<file path="src/rtl/dds_phase_gen_if.sv">
`default_nettype none
// ============================================================================
// Module      : dds_phase_gen_if
// Description : Bus bundle for the DDS phase accumulator. Carries the run
//               enable, the FTW valid/ready load channel and the phase index
//               output stream with its strobes.
// Revision    : 1.0 - initial release
// ============================================================================
interface dds_phase_gen_if #(
  parameter int ACC_W   = 24,
  parameter int PHASE_W = 9
);
  logic               enable;
  logic [ACC_W-1:0]   ftw_data;
  logic               ftw_valid;
  logic               ftw_ready;
  logic [PHASE_W-1:0] phase;
  logic               phase_valid;
  logic               wrap;

  // Controller side: owns the enable and the FTW load channel.
  modport master (
    output enable, ftw_data, ftw_valid,
    input  ftw_ready, phase, phase_valid, wrap
  );

  // Accumulator side: consumes the load channel, produces the phase stream.
  modport slave (
    input  enable, ftw_data, ftw_valid,
    output ftw_ready, phase, phase_valid, wrap
  );
endinterface
`default_nettype wire

</file>
<file path="src/rtl/dds_phase_gen.sv">
`default_nettype none
// ============================================================================
// Module      : dds_phase_gen
// Description : Programmable DDS phase accumulator feeding the quarter-wave
//               sine LUT. Produces a PHASE_W-bit phase index that advances by
//               the active frequency tuning word every DIV clocks. New tuning
//               words are taken over a valid/ready handshake and only become
//               active at a phase wrap so the output never glitches mid-cycle.
//               Optional macro PHASE_DITHER_EN adds LFSR dither to the
//               truncated phase index.
// Revision    : 1.0 - initial release
// ============================================================================
module dds_phase_gen #(
  parameter int               ACC_W       = 24,
  parameter int               PHASE_W     = 9,
  parameter int               DIV         = 1,
  parameter logic [ACC_W-1:0] DEFAULT_FTW = ACC_W'(24'h8000)
) (
  input wire logic       clk,
  input wire logic       rst_n,
  dds_phase_gen_if.slave bus
);

  localparam int               DIV_W    = (DIV > 1) ? $clog2(DIV) : 1;
  localparam logic [DIV_W-1:0] DIV_LAST = DIV_W'(DIV - 1);

  typedef enum logic [1:0] {
    S_IDLE    = 2'd0,
    S_RUN     = 2'd1,
    S_PENDING = 2'd2
  } state_t;

  state_t             state_q, state_d;
  logic [ACC_W-1:0]   acc_q, acc_d;
  logic [DIV_W-1:0]   div_cnt_q, div_cnt_d;
  logic [ACC_W-1:0]   ftw_act_q, ftw_act_d;
  logic [ACC_W-1:0]   ftw_pend_q, ftw_pend_d;
  logic [PHASE_W-1:0] phase_q, phase_d;
  logic               phase_valid_q, phase_valid_d;
  logic               wrap_q, wrap_d;

  logic               running_w;
  logic               tick_w;
  logic               ftw_ready_w;
  logic               accept_w;
  logic [ACC_W:0]     sum_w;
  logic               carry_w;
  logic [PHASE_W-1:0] phase_next_w;

  // A word is outstanding exactly while PENDING, so ready is a decode of the
  // registered state and therefore glitch-free.
  assign running_w   = (state_q == S_RUN) || (state_q == S_PENDING);
  assign tick_w      = running_w && bus.enable && (div_cnt_q == DIV_LAST);
  assign ftw_ready_w = (state_q != S_PENDING);
  assign accept_w    = bus.ftw_valid && ftw_ready_w;
  assign sum_w       = {1'b0, acc_q} + {1'b0, ftw_act_q};
  assign carry_w     = sum_w[ACC_W];

`ifdef PHASE_DITHER_EN
  localparam int               DITH_W    = ACC_W - PHASE_W;
  localparam logic [ACC_W-1:0] DITH_MASK = (ACC_W'(1) << DITH_W) - ACC_W'(1);

  logic [15:0]       lfsr_q, lfsr_d;
  logic [ACC_W+15:0] lfsr_ext_w;
  logic [ACC_W-1:0]  dither_w;
  logic [ACC_W-1:0]  dith_sum_w;

  // Dither only perturbs the truncated index; the carry of this add is
  // dropped and wrap detection stays on the undithered accumulator.
  assign lfsr_ext_w   = {{ACC_W{1'b0}}, lfsr_q};
  assign dither_w     = lfsr_ext_w[ACC_W-1:0] & DITH_MASK;
  assign dith_sum_w   = sum_w[ACC_W-1:0] + dither_w;
  assign phase_next_w = dith_sum_w[ACC_W-1 -: PHASE_W];

  // Galois LFSR (taps 16,14,13,11) stepping once per sample tick.
  always_comb begin
    lfsr_d = lfsr_q;
    if (tick_w) begin
      lfsr_d = {1'b0, lfsr_q[15:1]} ^ (lfsr_q[0] ? 16'hB400 : 16'h0000);
    end
  end

  // LFSR register, restarts from its seed on reset.
  always_ff @(posedge clk or negedge rst_n) begin
    if (!rst_n) begin
      lfsr_q <= 16'hACE1;
    end else begin
      lfsr_q <= lfsr_d;
    end
  end
`else
  assign phase_next_w = sum_w[ACC_W-1 -: PHASE_W];
`endif

  // Next-state and datapath: tick handling, FTW load/commit, enable control.
  always_comb begin
    state_d       = state_q;
    acc_d         = acc_q;
    div_cnt_d     = div_cnt_q;
    ftw_act_d     = ftw_act_q;
    ftw_pend_d    = ftw_pend_q;
    phase_d       = phase_q;
    phase_valid_d = 1'b0;
    wrap_d        = 1'b0;

    case (state_q)
      S_IDLE: begin
        acc_d     = '0;
        div_cnt_d = '0;
        phase_d   = '0;
        // Nothing is sounding, so a new word can take effect at once.
        if (accept_w) begin
          ftw_act_d = bus.ftw_data;
        end
        if (bus.enable) begin
          state_d = S_RUN;
        end
      end

      S_RUN, S_PENDING: begin
        if (!bus.enable) begin
          acc_d     = '0;
          div_cnt_d = '0;
          phase_d   = '0;
          state_d   = S_IDLE;
          if (state_q == S_PENDING) begin
            ftw_act_d = ftw_pend_q;
          end
          if (accept_w) begin
            ftw_act_d = bus.ftw_data;
          end
        end else begin
          if (tick_w) begin
            acc_d         = sum_w[ACC_W-1:0];
            div_cnt_d     = '0;
            phase_d       = phase_next_w;
            phase_valid_d = 1'b1;
            wrap_d        = carry_w;
            // The wrapping step itself still uses the old word. A zero word
            // can never wrap, so it yields on the next tick instead.
            if ((state_q == S_PENDING) && (carry_w || (ftw_act_q == '0))) begin
              ftw_act_d = ftw_pend_q;
              state_d   = S_RUN;
            end
          end else begin
            div_cnt_d = div_cnt_q + DIV_W'(1);
          end
          // Only reachable from RUN; a word taken on a carry tick waits for
          // the following wrap.
          if (accept_w) begin
            ftw_pend_d = bus.ftw_data;
            state_d    = S_PENDING;
          end
        end
      end

      default: begin
        state_d = S_IDLE;
      end
    endcase
  end

  // State and datapath registers with asynchronous reset.
  always_ff @(posedge clk or negedge rst_n) begin
    if (!rst_n) begin
      state_q       <= S_IDLE;
      acc_q         <= '0;
      div_cnt_q     <= '0;
      ftw_act_q     <= DEFAULT_FTW;
      ftw_pend_q    <= '0;
      phase_q       <= '0;
      phase_valid_q <= 1'b0;
      wrap_q        <= 1'b0;
    end else begin
      state_q       <= state_d;
      acc_q         <= acc_d;
      div_cnt_q     <= div_cnt_d;
      ftw_act_q     <= ftw_act_d;
      ftw_pend_q    <= ftw_pend_d;
      phase_q       <= phase_d;
      phase_valid_q <= phase_valid_d;
      wrap_q        <= wrap_d;
    end
  end

  assign bus.ftw_ready   = ftw_ready_w;
  assign bus.phase       = phase_q;
  assign bus.phase_valid = phase_valid_q;
  assign bus.wrap        = wrap_q;

endmodule
`default_nettype wire

</file>
<file path="src/flat_wrapper.sv">
// flat-port wrapper written by rule: the top's interface ports become plain ports
module dds_phase_gen_flat 
#(
  parameter int               ACC_W       = 24,
  parameter int               PHASE_W     = 9,
  parameter int               DIV         = 1,
  parameter logic [ACC_W-1:0] DEFAULT_FTW = ACC_W'(24'h8000)
)
  (clk, rst_n, bus_enable, bus_ftw_data, bus_ftw_valid, bus_ftw_ready, bus_phase, bus_phase_valid, bus_wrap);
  dds_phase_gen_if #(.ACC_W(ACC_W), .PHASE_W(PHASE_W)) bus_i ();
  input wire logic clk;
  input wire logic rst_n;
  input wire logic [$bits(bus_i.enable)-1:0] bus_enable;
  input wire logic [$bits(bus_i.ftw_data)-1:0] bus_ftw_data;
  input wire logic [$bits(bus_i.ftw_valid)-1:0] bus_ftw_valid;
  output wire logic [$bits(bus_i.ftw_ready)-1:0] bus_ftw_ready;
  output wire logic [$bits(bus_i.phase)-1:0] bus_phase;
  output wire logic [$bits(bus_i.phase_valid)-1:0] bus_phase_valid;
  output wire logic [$bits(bus_i.wrap)-1:0] bus_wrap;
  assign bus_i.enable = bus_enable;
  assign bus_i.ftw_data = bus_ftw_data;
  assign bus_i.ftw_valid = bus_ftw_valid;
  assign bus_ftw_ready = bus_i.ftw_ready;
  assign bus_phase = bus_i.phase;
  assign bus_phase_valid = bus_i.phase_valid;
  assign bus_wrap = bus_i.wrap;
  dds_phase_gen #(.ACC_W(ACC_W), .PHASE_W(PHASE_W), .DIV(DIV), .DEFAULT_FTW(DEFAULT_FTW)) u_core (.clk(clk), .rst_n(rst_n), .bus(bus_i));
endmodule
</file>
<file path="config.mk">
export PLATFORM = asap7
export DESIGN_NAME = dds_phase_gen_flat
export DESIGN_NICKNAME = d
export VERILOG_FILES = /design/src/rtl/dds_phase_gen_if.sv /design/src/rtl/dds_phase_gen.sv /design/src/flat_wrapper.sv
export SDC_FILE = /design/constraint.sdc
export NUM_CORES = 1
export LEC_CHECK = 0
export BUFFER_PORTS_ARGS = -buffer_cell BUFx2_ASAP7_75t_R
export CORE_ASPECT_RATIO = 0.5
export CORE_MARGIN = 1.2
export CORE_UTILIZATION = 45
export CORNER = BC
export DETAILED_ROUTE_END_ITERATION = 8
export PLACE_DENSITY = 0.6
export SLEW_MARGIN = 10
export SYNTH_ARGS = -nofsm -noshare
export SYNTH_HDL_FRONTEND = slang
export SYNTH_SLANG_ARGS = --single-unit
</file>
<file path="constraint.sdc">
# times in ps, capacitances in fF
create_clock -name clk -period 595 [get_ports clk]
set_input_delay 119 -clock clk [delete_from_list [all_inputs] [get_ports clk]]
set_output_delay 119 -clock clk [all_outputs]
set_load 1 [all_outputs]
</file>
<file path="asap7_excerpts/config.mk">
# Some lines of asap7/config.mk
# A value set with ?= is a default, which the design's own settings replace.
export DONT_USE_CELLS          = *x1p*_ASAP7* *xp*_ASAP7*
export DONT_USE_CELLS          += SDF* ICG*
export IO_PLACER_H             ?= M4
export IO_PLACER_V             ?= M5
export PLACE_DENSITY ?= 0.60
export MIN_ROUTING_LAYER       ?= M2
export MIN_CLK_ROUTING_LAYER   ?= M4
export MAX_ROUTING_LAYER       ?= M7
</file>
<file path="asap7_excerpts/tech.lef">
# Some lines of asap7/lef/asap7_tech_1x_201209.lef
LAYER M2
  TYPE ROUTING ;
  DIRECTION HORIZONTAL ;
  WIDTH 0.018 ;
  PITCH 0.045 0.036 ;
END M2
LAYER M3
  TYPE ROUTING ;
  DIRECTION VERTICAL ;
  PITCH 0.036 ;
  WIDTH 0.018 ;
END M3
LAYER M4
  TYPE ROUTING ;
  DIRECTION HORIZONTAL ;
  PITCH 0.048 ;
  WIDTH 0.024 ;
END M4
LAYER M5
  TYPE ROUTING ;
  DIRECTION VERTICAL ;
  PITCH 0.048 ;
  WIDTH 0.024 ;
END M5
LAYER M6
  TYPE ROUTING ;
  DIRECTION HORIZONTAL ;
  PITCH 0.064 ;
  WIDTH 0.032 ;
END M6
LAYER M7
  TYPE ROUTING ;
  DIRECTION VERTICAL ;
  PITCH 0.064 ;
  WIDTH 0.032 ;
  TYPE ROUTING ;
  DIRECTION VERTICAL ;
END M7
# Some lines of asap7/lef/asap7sc7p5t_28_R_1x_220121a.lef
SITE asap7sc7p5t
  CLASS CORE ;
  SIZE 0.054 BY 0.270 ;
END asap7sc7p5t
</file>
<file path="asap7_excerpts/setRC.tcl">
# Some lines of asap7/setRC.tcl
# Resistance in kohm and capacitance in fF, per um of wire. Final timing uses extracted values instead.
set_layer_rc -layer M2 -resistance 4.62311E-02 -capacitance 1.84542E-01
set_layer_rc -layer M3 -resistance 3.63251E-02 -capacitance 1.53955E-01
set_layer_rc -layer M4 -resistance 2.03083E-02 -capacitance 1.89434E-01
set_layer_rc -layer M5 -resistance 1.93005E-02 -capacitance 1.71593E-01
set_layer_rc -layer M6 -resistance 1.18619E-02 -capacitance 1.76146E-01
set_layer_rc -layer M7 -resistance 1.25311E-02 -capacitance 1.47030E-01
set_wire_rc -signal -resistance 3.23151E-02 -capacitance 1.73323E-01
set_wire_rc -clock -resistance 5.13971E-02 -capacitance 1.44549E-01
</file>
<file path="asap7_excerpts/cells.lib">
/* Parts of the Liberty data used for synthesis and timing (excerpt, values as in the source). It
   holds, for a selection of cell families, the type with the most instances after synthesis (run
   1). Some cells of the worst setup path after layout (run 1) are included. Some of that path's
   arcs have their delay table, in full. Units and nominal conditions, the same in each file, are
   given once. Other cells, attributes and tables are omitted. */
/* asap7/lib/NLDM/asap7sc7p5t_AO_RVT_FF_nldm_211120.lib.gz */
library (asap7sc7p5t_AO_RVT_FF_nldm_211120) {
  delay_model : table_lookup;
  capacitive_load_unit (1,ff);
  leakage_power_unit : "1pW";
  time_unit : "1ps";
  voltage_unit : "1V";
  input_threshold_pct_fall : 50;
  input_threshold_pct_rise : 50;
  nom_temperature : 0;
  nom_voltage : 0.77;
  output_threshold_pct_fall : 50;
  output_threshold_pct_rise : 50;
  slew_lower_threshold_pct_fall : 10;
  slew_lower_threshold_pct_rise : 10;
  slew_upper_threshold_pct_fall : 90;
  slew_upper_threshold_pct_rise : 90;
  operating_conditions (PVT_0P77V_0C) {
    process : 1;
    temperature : 0;
    voltage : 0.77;
  }
  lu_table_template (delay_template_7x7_x1) {
    variable_1 : input_net_transition;
    variable_2 : total_output_net_capacitance;
  }
  cell (AO21x1_ASAP7_75t_R) {
    area : 0.08748;
    leakage_power () {
      value : 82.0151;
    }
    pin (Y) {
      direction : output;
      function : "(A1 * A2) + (B)";
      max_capacitance : 46.08;
    }
    pin (A1) {
      direction : input;
      capacitance : 0.620008;
    }
    pin (A2) {
      direction : input;
      capacitance : 0.634173;
    }
    pin (B) {
      direction : input;
      capacitance : 0.634463;
    }
  }
  cell (AOI211x1_ASAP7_75t_R) {
    area : 0.17496;
    pin (Y) {
      direction : output;
      function : "(!A1 * !B * !C) + (!A2 * !B * !C)";
      max_capacitance : 46.08;
      timing () {
        related_pin : "A1";
        timing_sense : negative_unate;
        timing_type : combinational;
        cell_rise (delay_template_7x7_x1) {
          index_1 ("5, 10, 20, 40, 80, 160, 320");
          index_2 ("0.72, 1.44, 2.88, 5.76, 11.52, 23.04, 46.08");
          values ( \
            "9.62665, 12.3821, 17.8392, 28.7096, 50.4211, 93.8214, 180.618", \
            "10.6774, 13.4455, 18.9114, 29.787, 51.5153, 94.9047, 181.712", \
            "12.228, 15.1985, 20.75, 31.6366, 53.372, 96.795, 183.594", \
            "14.3028, 17.6668, 23.7779, 35.1305, 56.8557, 100.252, 186.946", \
            "16.9546, 21.0431, 28.0426, 40.792, 63.5269, 106.935, 193.62", \
            "20.3041, 25.5303, 34.3317, 49.126, 74.7932, 120.49, 207.18", \
            "24.6188, 31.2193, 42.3934, 60.795, 90.7578, 142.12, 235.147" \
          );
        }
      }
    }
    pin (A1) {
      direction : input;
      capacitance : 0.91577;
    }
    pin (A2) {
      direction : input;
      capacitance : 0.997;
    }
    pin (B) {
      direction : input;
      capacitance : 0.975073;
    }
    pin (C) {
      direction : input;
      capacitance : 1.05968;
    }
  }
}
/* asap7/lib/NLDM/asap7sc7p5t_INVBUF_RVT_FF_nldm_220122.lib.gz */
library (asap7sc7p5t_INVBUF_RVT_FF_nldm_211120) {
  lu_table_template (delay_template_7x7_x1) {
    variable_1 : input_net_transition;
    variable_2 : total_output_net_capacitance;
  }
  cell (BUFx3_ASAP7_75t_R) {
    area : 0.08748;
    pin (Y) {
      direction : output;
      function : "A";
      max_capacitance : 92.16;
      timing () {
        related_pin : "A";
        timing_sense : positive_unate;
        timing_type : combinational;
        cell_fall (delay_template_7x7_x1) {
          index_1 ("5, 10, 20, 40, 80, 160, 320");
          index_2 ("1.44, 2.88, 5.76, 11.52, 23.04, 46.08, 92.16");
          values ( \
            "12.1753, 13.7857, 16.5021, 21.2998, 30.376, 48.2728, 83.9723", \
            "13.7892, 15.4008, 18.1104, 22.91, 31.9999, 49.9048, 85.5989", \
            "16.8735, 18.4813, 21.196, 26.0084, 35.091, 52.977, 88.6855", \
            "21.4569, 23.1935, 26.0286, 30.9357, 40.0614, 57.9568, 93.6266", \
            "27.9178, 29.7985, 32.795, 37.8172, 47.0131, 64.9496, 100.498", \
            "36.7644, 38.8452, 42.1467, 47.4446, 56.6964, 74.5096, 110.114", \
            "49.6091, 51.953, 55.6697, 61.3955, 71.0156, 88.8578, 124.479" \
          );
        }
      }
    }
    pin (A) {
      direction : input;
      capacitance : 0.693513;
    }
  }
}
/* asap7/lib/NLDM/asap7sc7p5t_OA_RVT_FF_nldm_211120.lib.gz */
library (asap7sc7p5t_OA_RVT_FF_nldm_211120) {
  lu_table_template (delay_template_7x7_x1) {
    variable_1 : input_net_transition;
    variable_2 : total_output_net_capacitance;
  }
  cell (OAI21x1_ASAP7_75t_R) {
    area : 0.11664;
    pin (Y) {
      direction : output;
      function : "(!A1 * !A2) + (!B)";
      max_capacitance : 46.08;
      timing () {
        related_pin : "A1";
        timing_sense : negative_unate;
        timing_type : combinational;
        cell_fall (delay_template_7x7_x1) {
          index_1 ("5, 10, 20, 40, 80, 160, 320");
          index_2 ("0.72, 1.44, 2.88, 5.76, 11.52, 23.04, 46.08");
          values ( \
            "5.76011, 7.29546, 10.2493, 16.0363, 27.5401, 50.4655, 96.3125", \
            "6.50992, 8.20331, 11.2231, 17.0461, 28.5725, 51.5101, 97.3531", \
            "7.56468, 9.48916, 12.9308, 18.9553, 30.5535, 53.5439, 99.3023", \
            "8.97011, 11.4134, 15.4485, 22.4005, 34.5899, 57.5673, 103.347", \
            "10.5055, 13.7112, 18.9404, 27.3377, 41.3182, 65.6091, 111.536", \
            "11.6569, 15.9235, 22.8045, 33.9155, 51.1717, 79.2584, 127.177", \
            "11.543, 17.2271, 26.591, 41.3114, 63.7565, 98.2684, 155.139" \
          );
        }
      }
    }
    pin (A1) {
      direction : input;
      capacitance : 1.23921;
    }
    pin (A2) {
      direction : input;
      capacitance : 1.07892;
    }
    pin (B) {
      direction : input;
      capacitance : 1.37889;
    }
  }
}
/* asap7/lib/NLDM/asap7sc7p5t_SIMPLE_RVT_FF_nldm_211120.lib.gz */
library (asap7sc7p5t_SIMPLE_RVT_FF_nldm_250407) {
  cell (NOR2x1_ASAP7_75t_R) {
    area : 0.08748;
    cell_leakage_power : 45.8729;
    leakage_power () {
      value : 45.8729;
    }
    pin (Y) {
      direction : output;
      function : "(!A * !B)";
      max_capacitance : 46.08;
    }
    pin (A) {
      direction : input;
      capacitance : 1.08944;
    }
    pin (B) {
      direction : input;
      capacitance : 1.10419;
    }
  }
}
/* asap7/lib/NLDM/asap7sc7p5t_SEQ_RVT_FF_nldm_220123.lib */
library (asap7sc7p5t_SEQ_RVT_FF_nldm_220123) {
  cell (DFFASRHQNx1_ASAP7_75t_R) {
    area : 0.37908;
    leakage_power () {
      value : 190.671;
    }
    pin (QN) {
      direction : output;
      function : "IQN";
      max_capacitance : 46.08;
    }
    pin (CLK) {
      direction : input;
      capacitance : 0.503152;
    }
    pin (D) {
      direction : input;
      capacitance : 0.623429;
    }
    pin (RESETN) {
      direction : input;
      capacitance : 0.802909;
    }
    pin (SETN) {
      direction : input;
      capacitance : 1.16446;
    }
    ff (IQN,IQNN) {
      clear : "!SETN";
      clocked_on : "CLK";
      next_state : "!D";
      preset : "!RESETN";
    }
  }
}
</file>
-- Word-level counts from Yosys, hierarchy flattened
Index checks and enable logic that the tools add are counted.
- bits of input ports: 28
- word-level logic and storage cells: 63
- bits in registers: 86
- bitwise logic cells: 1
- reduce and logical (&&, ||, !) cells: 14
- equality and inequality tests: 10
- $add $sub $neg: 2
- mux-type cells: 28
- operators by type and width (cell ; number):
    24-bit 2-to-1 mux ; 8
    24-bit one-hot mux with 2 select lines ; 2
    24-bit by 24-bit adder with 25-bit output ; 1
    24-bit zero test ; 1
    9-bit 2-to-1 mux ; 2
    9-bit one-hot mux with 2 select lines ; 1
    4-bit by 2-bit inequality test with 1-bit output, second input constant ; 3
    2-bit 2-to-1 mux ; 5
    1-bit 2-to-1 mux ; 8
    3-bit by 2-bit inequality test with 1-bit output, second input constant ; 2
    3-bit AND reduction ; 2
    5-bit AND reduction ; 1
    1-bit logical AND ; 4
    2-bit inequality test, second input constant ; 2
    2-bit one-hot mux with 2 select lines ; 1
    2-bit by 1-bit == test with 1-bit output, second input constant ; 1
    2-bit == test, second input constant ; 1
    2-bit zero test ; 1
    1-bit logical OR ; 2
    2-bit by 1-bit inequality test with 1-bit output, second input constant ; 1
    1-bit one-hot mux with 2 select lines ; 1
    2-bit AND reduction ; 1
    2-bit nonzero test ; 1
    2-bit OR reduction ; 1
    other kinds (2) ; 2

-- Depth between registers and ports, before layout
Gate-level depths: netlist (run 1).
- word-level depth: 8
- mapped depth: 11

-- Worst setup path after synthesis (run 1)
OpenSTA, ideal clock, no wires.
- path type: reg2reg
- start: reg u_core.ftw_act_q[1]
- end: reg u_core.ftw_act_q[9]
- setup slack: 304.7 ps
- data required time: 579.6 ps
- path buffers: 1
- stages on the path, launching flop included: 11
- library setup time: 15.4 ps
- arrival time: 274.8 ps
- path through: DFFASRHQNx1 AOI211x1 OR3x2 NAND3x1 AO21x2 AO21x2 OAI21x1 AOI211x1 AOI221x1 BUFx6f AOI221x1
- longest elaborated chain between the ends: 5
- elaborated cells on any way between the ends: 6
- classes of those cells: add/sub (1); eq/ne (1); reduce/logical (4)
- RTL lines (element ; line ; RTL):
    from (decl) ; dds_phase_gen.sv:36 ; logic [ACC_W-1:0] ftw_act_q, ftw_act_d;
    from (signal assigned) ; dds_phase_gen.sv:178 ; ftw_act_q <= ftw_act_d;
    24-bit by 24-bit adder with 25-bit output or 24-bit zero test (tied branches) ; dds_phase_gen.sv:56, dds_phase_gen.sv:141 ;
    1-bit logical OR (*) ; dds_phase_gen.sv:141 ; if ((state_q == S_PENDING) && (carry_w || (ftw_act_q == '0))) begin
    1-bit logical AND (*) ; dds_phase_gen.sv:141 ;
    3-bit by 2-bit inequality test with 1-bit output (no source line) (*) ; - ;
    5-bit AND reduction (no source line) (*) ; - ;
Mark *: on every way between the ends. The rest lies on a longest branch, timed or not.
A chain may end at the register's enable or synchronous reset.

-- Worst setup path in the final report (run 1)
- start: reg u_core.ftw_act_q[1]
- end: reg u_core.ftw_act_q[11]
The elaborated chain is that of the path after synthesis.

-- Use of the excerpt's cells after synthesis (run 1)
- instances and area (cell ; number ; area of all instances (µm²)):
    NOR2x1 ; 83 ; 7.261
    DFFASRHQNx1 ; 76 ; 28.810
    AO21x1 ; 70 ; 6.124
    OAI21x1 ; 19 ; 2.216
    AOI211x1 ; 8 ; 1.400
    BUFx3 ; 3 ; 0.262
    types not in the excerpt (30) ; 364 ; 39.191
    total ; 623 ; 85.264

-- Slew, load and delay along the final worst setup path (run 1)
With extracted wires. A load is pins plus wire; the timer also models wire resistance, so a delay can differ from the table's value at that load.
- path type: reg2reg
- clock arrival at the launching flip-flop: 47.8 ps
- arcs (cell ; timing arc ; transitions ; wire delay to the input (ps) ; input transition (ps) ; fanout ; output load (fF) ; arc delay (ps) ; output arrival (ps)):
    DFFASRHQNx1 ; CLK to QN ; rise to rise ; 0.0 ; 19.0 ; 5 ; 5.69 ; 59.4 ; 107.2
    AOI211x1 ; A2 to Y ; rise to fall ; 0.6 ; 44.4 ; 2 ; 1.92 ; 27.3 ; 135.1
    OR3x2 ; B to Y ; fall to fall ; 0.1 ; 33.0 ; 3 ; 4.10 ; 34.7 ; 169.9
    NAND3x1 ; A to Y ; fall to rise ; 0.4 ; 18.1 ; 1 ; 0.71 ; 10.7 ; 181.0
    AO21x2 ; A2 to Y ; rise to rise ; 0.1 ; 15.8 ; 3 ; 3.09 ; 20.7 ; 201.8
    AO21x2 ; A2 to Y ; rise to rise ; 0.5 ; 13.8 ; 3 ; 3.35 ; 20.6 ; 222.8
    OAI21x1 ; A1 to Y ; rise to fall ; 0.6 ; 14.5 ; 4 ; 3.86 ; 13.8 ; 237.2
    AOI211x1 ; A1 to Y ; fall to rise ; 0.6 ; 22.3 ; 4 ; 5.79 ; 31.1 ; 268.8
    AOI221x1 ; B1 to Y ; rise to fall ; 2.5 ; 59.2 ; 11 ; 14.45 ; 80.0 ; 351.4
    BUFx3 ; A to Y ; fall to fall ; 0.7 ; 150.1 ; 14 ; 15.36 ; 47.1 ; 399.2
    AO221x1 ; B1 to Y ; fall to fall ; 5.3 ; 37.6 ; 1 ; 0.67 ; 26.8 ; 431.2
- arrival time: 431.2 ps
- data required time: 639.7 ps
- setup slack: 208.5 ps

==> metrics.csv, run 1 <==
stage,metric,value,unit
outcome,status,"complete, no violations",
setup_path,endpoint_kind,flop,
cts,cts.sink_count,76,
cts,clock_latency,49,ps
die,ioPinCount,40,
logic_synthesis,synthSimpleGateAreaFrac,21.4,%
min_path,whs_endpoint,u_core.acc_q[5]$_DFFE_PN0P_,
logic_synthesis,synth_area_leaders,"DFFASRHQNx1 (34%), NOR2x1 (8.5%), AO21x1 (7.2%)",
sta,finClkSkew,4.14,ps
power_and_ir_drop,ir_worst_vdd,3160,uV
logic_synthesis,syn_avg_cell_area,0.137,sq um
global_routing,grt_pass1_vias,5140,
sta,tightestPinTransition,191,ps
finish,area_growth,7.10,%
cts,cts_setup_buffers,0,
detailed_routing,drtIter0Drc,104,
finish,fill_cells,1017,
finish,fin_util,49.8,%
finish,layout.cells.non_filler,773,
global_routing,grtUsageTotal,7.81,%
die,die_y,12.1,um
global_routing,grt_overflow,0,
sta,fmax,2590,MHz
logic_synthesis,synth_ff_type,DFFASRHQNx1,
sta,slew_headroom,40.4,%
logic_synthesis,ys_async_sr_fraction,100,%
power_and_ir_drop,p_leak,0.0466,uW
setup_path,r2r_start,u_core.ftw_act_q[1]$_DFFE_PN0P_,
sta,hold_viol_final,0,
finish,diodes,0,
die,die_w,21.9,um
setup_path,regToRegSetupSlack,208,ps
min_path,min_path_cells,1,
cts,root_buffer,BUFx4,
die,fp-row-count,35,
detailed_routing,wl_per_cell,2.21,um
min_path,worstHoldStart,u_core.acc_q[5]$_DFFE_PN0P_,
setup_path,critPathRequiredTime,640,ps
setup_path,start_kind,flop,
logic_synthesis,netlist_area,85.3,sq um
logic_synthesis,synth_compound_area_share,28.1,%
die,floorplan.initialDensity,46.5,%
finish,drive_gt1_share,28.7,%
cts,cts_resized,0,
detailed_routing,wl,1710,um
min_path,hold_path.class,flop to flop,
logic_synthesis,synthXorXnorAreaFrac,6.58,%
setup_path,reg2reg_depth,10,
place,dp_cells,757,
cts,clk_path_buf_depth,2,
sta,finalCritPeriodShare,65.0,%
logic_synthesis,yosysSeqAreaShare,33.8,%
global_routing,grt_pass1_wl,2680,um
finish,fin_nets,726,
setup_path,r2r_end,u_core.ftw_act_q[11]$_DFFE_PN0P_,
cts,cts_buffers,9,
place,gp_congestion,0.551,
detailed_routing,drc,0,
logic_synthesis,synth_top_area_share,33.8,%
sta,finalMaxSlewViolations,0,
sta,rsz0062_at_grt,no,
cts,cts_hold_buffers,0,
setup_path,crit_type,flop to flop,
setup_path,path_max_fanout,14,
cts,cts_tree,done,
die,core,183,sq um
detailed_routing,dr.pass1.iters,4,
flow_run,max-cap-violations,0,
place,dpl.hpwl,1250,um
logic_synthesis,syn_inst,623,
logic_synthesis,synth_comb_area_leader,compound AO/OA/AOI/OAI gates,
sta,setup_viol_count_final,0,
cts,cts.htree.levels,3,
detailed_routing,antenna_left,0,
detailed_routing,viasPerCell,7.54,
sta,period_minus_slack,387,ps
logic_synthesis,synth_fa_ha_area_share,2.62,%
logic_synthesis,synthDistinctLibCells,36,
place,port_buffers,39,
die,dieArea,265,sq um
power_and_ir_drop,power_density,15200,mW/mm^2
setup_path,arrival,431,ps
logic_synthesis,synth.largest_area_cell,DFFASRHQNx1,
logic_synthesis,ys_ff_latch,76,
global_routing,grt_max_degree,55,
sta,tns,0,ps
detailed_routing,vias,5829,
logic_synthesis,yosysWarningCount,1,
cts,clkTransAtPathRegs,19,ps
-- synthesized netlist by cell type (all sizes together), types with 13 or more instances --
library cell,instances
AND3,21
XOR2,21
AOI221,24
AND2,28
AOI21,13
INV,46
XNOR2,14
NAND2,29
OA21,24
MAJ,17
BUF,55
DFFASRHQN,76
NOR2,83
OAI21,19
OR2,15
AO21,72
-- final cells by class --
cell class                 instances  area, sq um  area share [%]
clock buffer                      12         1.40            1.53
clock inverter                     4        0.365           0.399
inverter                          46         2.01            2.20
multi-input combinational        445         50.1            54.8
sequential                        76         28.8            31.6
tap                               70         2.04            2.24
tie                               76         3.32            3.64
timing repair buffer              44         3.28            3.59
-- per-layer routing --
metal / wire length [um] / up-vias / global-route usage, %
M1: - / 2206 / -
M2: 775 / 3338 / 20.1
M3: 776 / 240 / 14.5
M4: 121 / 45 / 2.26
M5: 34 / 0 / 1.35
M6: 0 / 0 / 0
M7: 0 / - / 0
-- layout by cell type (no fill, tap or decap), types with 24 or more instances in the layout --
cell | netlist | layout
AND2x2 | 28 | 28
BUFx2 | 48 | 40
INVx1 | 46 | 46
OA21x2 | 24 | 24
NAND2x1 | 29 | 29
NOR2x1 | 83 | 83
AO21x1 | 70 | 70
AOI221x1 | 24 | 24
DFFASRHQNx1 | 76 | 76
TIEHIx1 | 1 | 76
-- stage by stage --
stage	hold WS [ps]	setup WS, ps	total power [uW]	cell area, sq um
2_1_floorplan	46.0	305	1190	88.5
3_3_place_gp	48.3	195	1240	89.6
3_5_place_dp	48.4	193	1250	89.6
4_1_cts	48.8	212	1390	91.3
5_1_grt	50.4	194	1440	91.3
6_report	48.6	208	1380	91.3
-- flip-flops by register name, indices dropped and copies added (netlist names) --
name / cells
u_core.acc_q: 23
u_core.bus.phase_valid: 1
u_core.bus.phase: 1
u_core.bus.wrap: 1
u_core.ftw_act_q: 24
u_core.state_q: 2
u_core.ftw_pend_q: 24
-- how the worst max path moves through the flow --
stage	from	to	slack [ps]
detailed placement	bus_enable	u_core.state_q[1]$_DFFE_PN0P_	193
finish	u_core.ftw_act_q[1]$_DFFE_PN0P_	u_core.ftw_act_q[11]$_DFFE_PN0P_	208
CTS	u_core.ftw_act_q[1]$_DFFE_PN0P_	u_core.ftw_act_q[7]$_DFFE_PN0P_	212
global route	u_core.ftw_act_q[1]$_DFFE_PN0P_	u_core.ftw_act_q[6]$_DFFE_PN0P_	194
floorplan	u_core.ftw_act_q[1]$_DFFE_PN0P_	u_core.ftw_act_q[9]$_DFFE_PN0P_	305
global placement	bus_enable	u_core.state_q[1]$_DFFE_PN0P_	195
-- critical path, stage by stage, from the launching register on --
cell and delay, ps:
DFFASRHQNx1 59, AOI211x1 27, OR3x2 35, NAND3x1 11
AO21x2 21, AO21x2 21, OAI21x1 14, AOI211x1 31
AOI221x1 80, BUFx3 47, AO221x1 27
-- cell families after synthesis --
logic type               after synthesis
AND/OR/NAND/NOR                      202
XOR/XNOR                              35
buffers and inverters                101
other                                  1
adder cells (fa/ha/maj)               17
flip-flops                            76
AO/OA/AOI/OAI                        191
-- power breakdown --
group	leakage, uW	internal [uW]	total [uW]	switching [uW]
combinational	0.0366	411	796	385
sequential	0.00859	302	451	150
clock	0.00139	61.7	136	74.4
total	0.0466	774	1380	609
(Power assumes the default switching activity.)
==> inputs of run 2 (changes only) <==
- PLACE_DENSITY: 0.6 -> 0.62
- clock period: 595 -> 320 ps (I/O delays scaled with it)
==> run 2 against run 1 <==
Via count grew 1.3%. Die area is the same. Sequential share of layout area shrank 0.69 points. Cell count grew 3.0%. Count of clock-buffer cells in the layout grew 1. Register-to-register slack lost 200 ps. Clock power grew 78%. Critical path type unchanged. Critical endpoint is now u_core.ftw_act_q[5]$_DFFE_PN0P_. Highest routed layer unchanged.
==> metrics.csv, run 2 (synthesized netlist as in run 1, its figures left out) <==
stage,metric,value,unit
setup_path,reg2reg_depth,10,
cts,root_buffer,BUFx4,
setup_path,arrival,343,ps
finish,drive_gt1_share,31.0,%
die,floorplan.initialDensity,46.5,%
finish,final_cell_mix,"NOR2x1 (83), DFFASRHQNx1 (76), TIEHIx1 (76)",
sta,slew_headroom,71.1,%
cts,cts.htree.levels,3,
place,port_buffers,39,
setup_path,endpoint_kind,flop,
detailed_routing,viasPerCell,7.41,
setup_path,r2r_start,u_core.ftw_act_q[1]$_DFFE_PN0P_,
global_routing,grt_pass1_wl,2710,um
finish,reg_top3,"u_core.ftw_act_q (24), u_core.ftw_pend_q (24), u_core.acc_q (23)",
detailed_routing,drc,0,
cts,clkTransAtPathRegs,18,ps
min_path,hold_path.class,primary input to async pin,
die,die_w,21.9,um
detailed_routing,wl,1720,um
finish,multi_input_area,50.1,sq um
setup_path,startpoint,u_core.ftw_act_q[1]$_DFFE_PN0P_,
sta,tightestPinTransition,92.6,ps
cts,clk_path_buf_depth,2,
detailed_routing,m3_length,791,um
finish,area_growth,9.47,%
finish,diodes,0,
setup_path,start_kind,flop,
sta,setup_viol_count_final,0,
finish,layout.cells.non_filler,796,
place,gp_congestion,0.557,
detailed_routing,wl_m2,765,um
sta,hold_viol_final,0,
finish,seq_area,28.8,sq um
global_routing,grtUsageTotal,7.89,%
cts,clock_latency,49,ps
finish,final_common_cell,NOR2x1,
global_routing,grt_overflow,0,
outcome,status,"complete, no violations",
setup_path,regToRegSetupSlack,11,ps
detailed_routing,wl_per_cell,2.16,um
global_routing,grt_max_degree,56,
flow_run,max-cap-violations,0,
place,dp_cells,779,
setup_path,r2r_end,u_core.ftw_act_q[5]$_DFFE_PN0P_,
setup_path,critPathRequiredTime,354,ps
setup_path,path_max_fanout,14,
power_and_ir_drop,ir_worst_vdd,6470,uV
place,dpl.hpwl,1280,um
sta,fmax,3240,MHz
global_routing,grt_pass1_vias,5270,
setup_path,worst-path-stages,10,
sta,finClkSkew,3.58,ps
detailed_routing,wl_m4,123,um
die,dieArea,265,sq um
die,core,183,sq um
setup_path,crit_end,u_core.ftw_act_q[5]$_DFFE_PN0P_,
cts,cts.sink_count,76,
setup_path,critical_path.top_delay_family,compound AO/OA/AOI/OAI gates,
sta,period_minus_slack,309,ps
finish,fin_nets,749,
power_and_ir_drop,power_density,28000,mW/mm^2
cts,cts_tree,done,
die,ioPinCount,40,
sta,finalMaxSlewViolations,0,
power_and_ir_drop,p_leak,0.0482,uW
finish,fill_cells,980,
die,die_y,12.1,um
cts,cts_buffers,9,
die,fp-row-count,35,
detailed_routing,dr.pass1.iters,3,
setup_path,worstPathCellList,AOI211x1 -> OR3x2 -> NAND3x1 -> AO21x2 -> AO21x2 -> OAI21x1 -> AOI211x1 -> AOI221x1 -> BUFx3 -> AOI221x1,
sta,finalCritPeriodShare,96.6,%
setup_path,slowest_stage,DFFASRHQNx1,
detailed_routing,vias,5902,
power_and_ir_drop,p_total,2610,uW
detailed_routing,antenna_left,0,
setup_path,crit_type,flop to flop,
detailed_routing,drtIter0Drc,79,
setup_path,timing.critical_path.buf_inv,1,
setup_path,cpPeakStageDelay,57,ps
run 2: stage by stage:
stage	hold slack [ps]	util [%]	TNS [ps]	setup WS (ps)	instance area (sq um)
2_1_floorplan	38.2	-	0	29.7	88.5
3_3_place_gp	47.0	50.0	0	23.5	91.6
3_5_place_dp	47.6	50.0	0	16.7	91.6
4_1_cts	23.5	50.9	0	11.7	93.3
5_1_grt	22.5	51.0	-0.342	-0.342	93.3
6_report	23.0	51.0	0	11.0	93.3
run 2: area by class of cell:
| type | count | area share, % |
|---|---|---|
| clock buffers | 13 | 1.52 |
| flip-flops and latches | 76 | 30.9 |
| multi-input cells | 445 | 53.7 |
| repair buffers | 67 | 5.80 |
| clock inverters | 3 | 0.266 |
| inverters | 46 | 2.16 |
| well taps | 70 | 2.19 |
| tie cells | 76 | 3.56 |
run 2: worst min path at each step:
| stage | start | endpoint | cells after the start |
|---|---|---|---|
| finish | rst_n | u_core.acc_q[22]$_DFFE_PN0P_ | 1 |
| global route | rst_n | u_core.acc_q[22]$_DFFE_PN0P_ | 1 |
| CTS | rst_n | u_core.acc_q[20]$_DFFE_PN0P_ | 1 |
| detailed placement | u_core.acc_q[4]$_DFFE_PN0P_ | u_core.acc_q[4]$_DFFE_PN0P_ | 1 |
| global placement | u_core.acc_q[5]$_DFFE_PN0P_ | u_core.acc_q[5]$_DFFE_PN0P_ | 1 |
| floorplan | rst_n | u_core.ftw_act_q[15]$_DFFE_PN1P_ | 0 |
run 2: worst reg2reg max path: stages, from the launching register on:
cell	delay (ps)
DFFASRHQNx1	57
AOI211x1	27
OR3x2	35
NAND3x1	11
AO21x2	21
AO21x2	20
OAI21x1	13
AOI211x1	29
AOI221x1	28
BUFx3	33
AOI221x1	21
run 2: per-layer routing:
metal	global-route usage [%]	vias up	share of wire, %
M7	0	-	0
M6	0	0	0
M5	1.54	0	2.3
M4	2.19	39	7.2
M3	14.7	249	46
M2	20.2	3362	45
M1	-	2252	-
run 2: report_power, final:
group          internal [uW]  switching, uW  leakage [uW]
sequential               560            218       0.00859
clock                    109            133       0.00126
combinational            807            783        0.0384
total                   1480           1130        0.0482
run 2: what timing repair did:
action,CTS,global route
setup endpoints to repair,0,7
setup buffers,0,1
gates resized for setup,0,0
hold endpoints to repair,0,0
hold buffers,0,0
==> inputs of run 3 (changes only) <==
- CORE_UTILIZATION: 45 -> 55
- PLACE_DENSITY: 0.62 -> 0.74
==> run 3 against run 2 <==
Clock power down 2%. Critical path depth is the same. Largest cell class unchanged. Via count rose by 0.44%. Maximum frequency rose by 0.21%. Global-route usage grew 1.3 points. Flip-flop and latch count stayed put.
==> metrics.csv, run 3 (synthesized netlist as in run 1, its figures left out) <==
stage,metric,value,unit
outcome,status,"complete, no violations",
setup_path,endpoint_kind,flop,
place,gp_congestion,0.589,
finish,final_common_cell,NOR2x1,
finish,fin_util,61.8,%
detailed_routing,wl,1670,um
sta,fmax,3240,MHz
sta,hold_ws,26.4,ps
global_routing,grt_max_degree,46,
sta,tightestPinTransition,105,ps
cts,clkTransAtPathRegs,21,ps
sta,hold_viol_final,0,
cts,cts_buffers,9,
detailed_routing,drc,0,
power_and_ir_drop,power_density,28000,mW/mm^2
setup_path,critPathRequiredTime,363,ps
finish,diodes,0,
cts,clock_latency,50,ps
die,ioPinCount,40,
cts,cts_tree,done,
die,floorplan.initialDensity,56.2,%
die,core,152,sq um
finish,final_cell_mix,"NOR2x1 (83), DFFASRHQNx1 (76), TIEHIx1 (76)",
die,die_y,11.2,um
finish,reg_top3,"u_core.ftw_act_q (24), u_core.ftw_pend_q (24), u_core.acc_q (23)",
sta,tns,0,ps
place,port_buffers,39,
die,fp-row-count,32,
finish,area_growth,9.83,%
min_path,hold_path.class,primary input to flop,
detailed_routing,vias,5928,
global_routing,grt_pass1_wl,2640,um
setup_path,crit_type,flop to flop,
global_routing,grt_pass1_vias,5380,
cts,root_buffer,BUFx4,
die,dieArea,224,sq um
finish,drive_gt1_share,31.5,%
cts,cts.sink_count,76,
detailed_routing,drtIter0Drc,114,
cts,cts.htree.levels,3,
global_routing,grt_overflow,0,
cts,cts_resized,0,
finish,fin_nets,754,
cts,clk_path_buf_depth,2,
global_routing,grtUsageTotal,9.20,%
setup_path,arrival,351,ps
setup_path,path_max_fanout,11,
flow_run,max-cap-violations,0,
sta,slew_headroom,67.3,%
sta,period_minus_slack,308,ps
power_and_ir_drop,p_leak,0.0484,uW
sta,finClkSkew,3.58,ps
setup_path,start_kind,flop,
detailed_routing,antenna_left,0,
sta,rsz0062_at_grt,no,
sta,finalCritPeriodShare,96.4,%
die,die_w,20.0,um
sta,finalMaxSlewViolations,0,
detailed_routing,dr.pass1.iters,4,
place,dpl.hpwl,1260,um
detailed_routing,viasPerCell,7.46,
sta,setup_viol_count_final,0,
detailed_routing,wl_per_cell,2.09,um
power_and_ir_drop,ir_worst_vdd,6540,uV
-- run 3: through the flow --
stage / setup slack, ps / power [uW] / cells / cell area, sq um
3_3_place_gp: 13.9 / 2350 / 774 / 91.4
5_1_grt: 1.94 / 2720 / 795 / 93.6
3_5_place_dp: 10.1 / 2370 / 774 / 91.4
6_report: 11.6 / 2620 / 795 / 93.6
4_1_cts: 6.31 / 2600 / 790 / 93.2
2_1_floorplan: 29.7 / 2220 / 698 / 88.5
-- run 3: report_power, final --
group	internal, uW	switching, uW	leakage, uW
logic	818	789	0.0386
registers	559	222	0.00859
clock network	85.1	151	0.00116
total	1460	1160	0.0484
-- run 3: cell type report --
class | count | area (sq um)
Sequential cell | 76 | 28.8
Clock buffer | 10 | 0.991
Tie cell | 76 | 3.32
Tap cell | 64 | 1.87
Inverter | 46 | 2.01
Fill cell | 842 | 58.0
Clock inverter | 6 | 0.773
Timing Repair Buffer | 72 | 5.79
Multi-Input combinational cell | 445 | 50.1
-- run 3: worst max-delay path, cell delays in order (launching register included) --
cell	delay, ps
DFFASRHQNx1	58
OA211x2	38
AOI21x1	18
NAND3x1	10
AO21x2	21
AO21x2	22
OAI21x1	17
AOI211x1	32
AOI221x1	33
BUFx3	29
AOI221x1	17
-- run 3: routing by layer --
metal  wire (um)  vias up  global-route usage (%)
M1             -     2262                       -
M2           651     3296                    22.3
M3           796      334                    18.3
M4           187       36                    2.48
M5            30        0                    1.60
M6             0        0                       0
M7             0        -                       0
-- run 3: final timing paths --
path	start	end	slack (ps)	cells past startpoint
max reg2reg	u_core.acc_q[2]$_DFFE_PN0P_	u_core.ftw_act_q[1]$_DFFE_PN0P_	12	10
min	bus_ftw_data[23]	u_core.ftw_pend_q[23]$_DFFE_PN0P_	26	2
min reg2reg	u_core.acc_q[4]$_DFFE_PN0P_	u_core.acc_q[4]$_DFFE_PN0P_	49	1
max in group asynchronous	rst_n	u_core.ftw_pend_q[6]$_DFFE_PN0P_	216	2
min in group asynchronous	rst_n	u_core.acc_q[20]$_DFFE_PN0P_	29	1
max	u_core.acc_q[2]$_DFFE_PN0P_	u_core.ftw_act_q[1]$_DFFE_PN0P_	12	10
-- run 3: repair_timing --
action	in CTS	in global routing
setup endpoints to repair	0	19
setup buffers	0	5
hold buffers	0	0
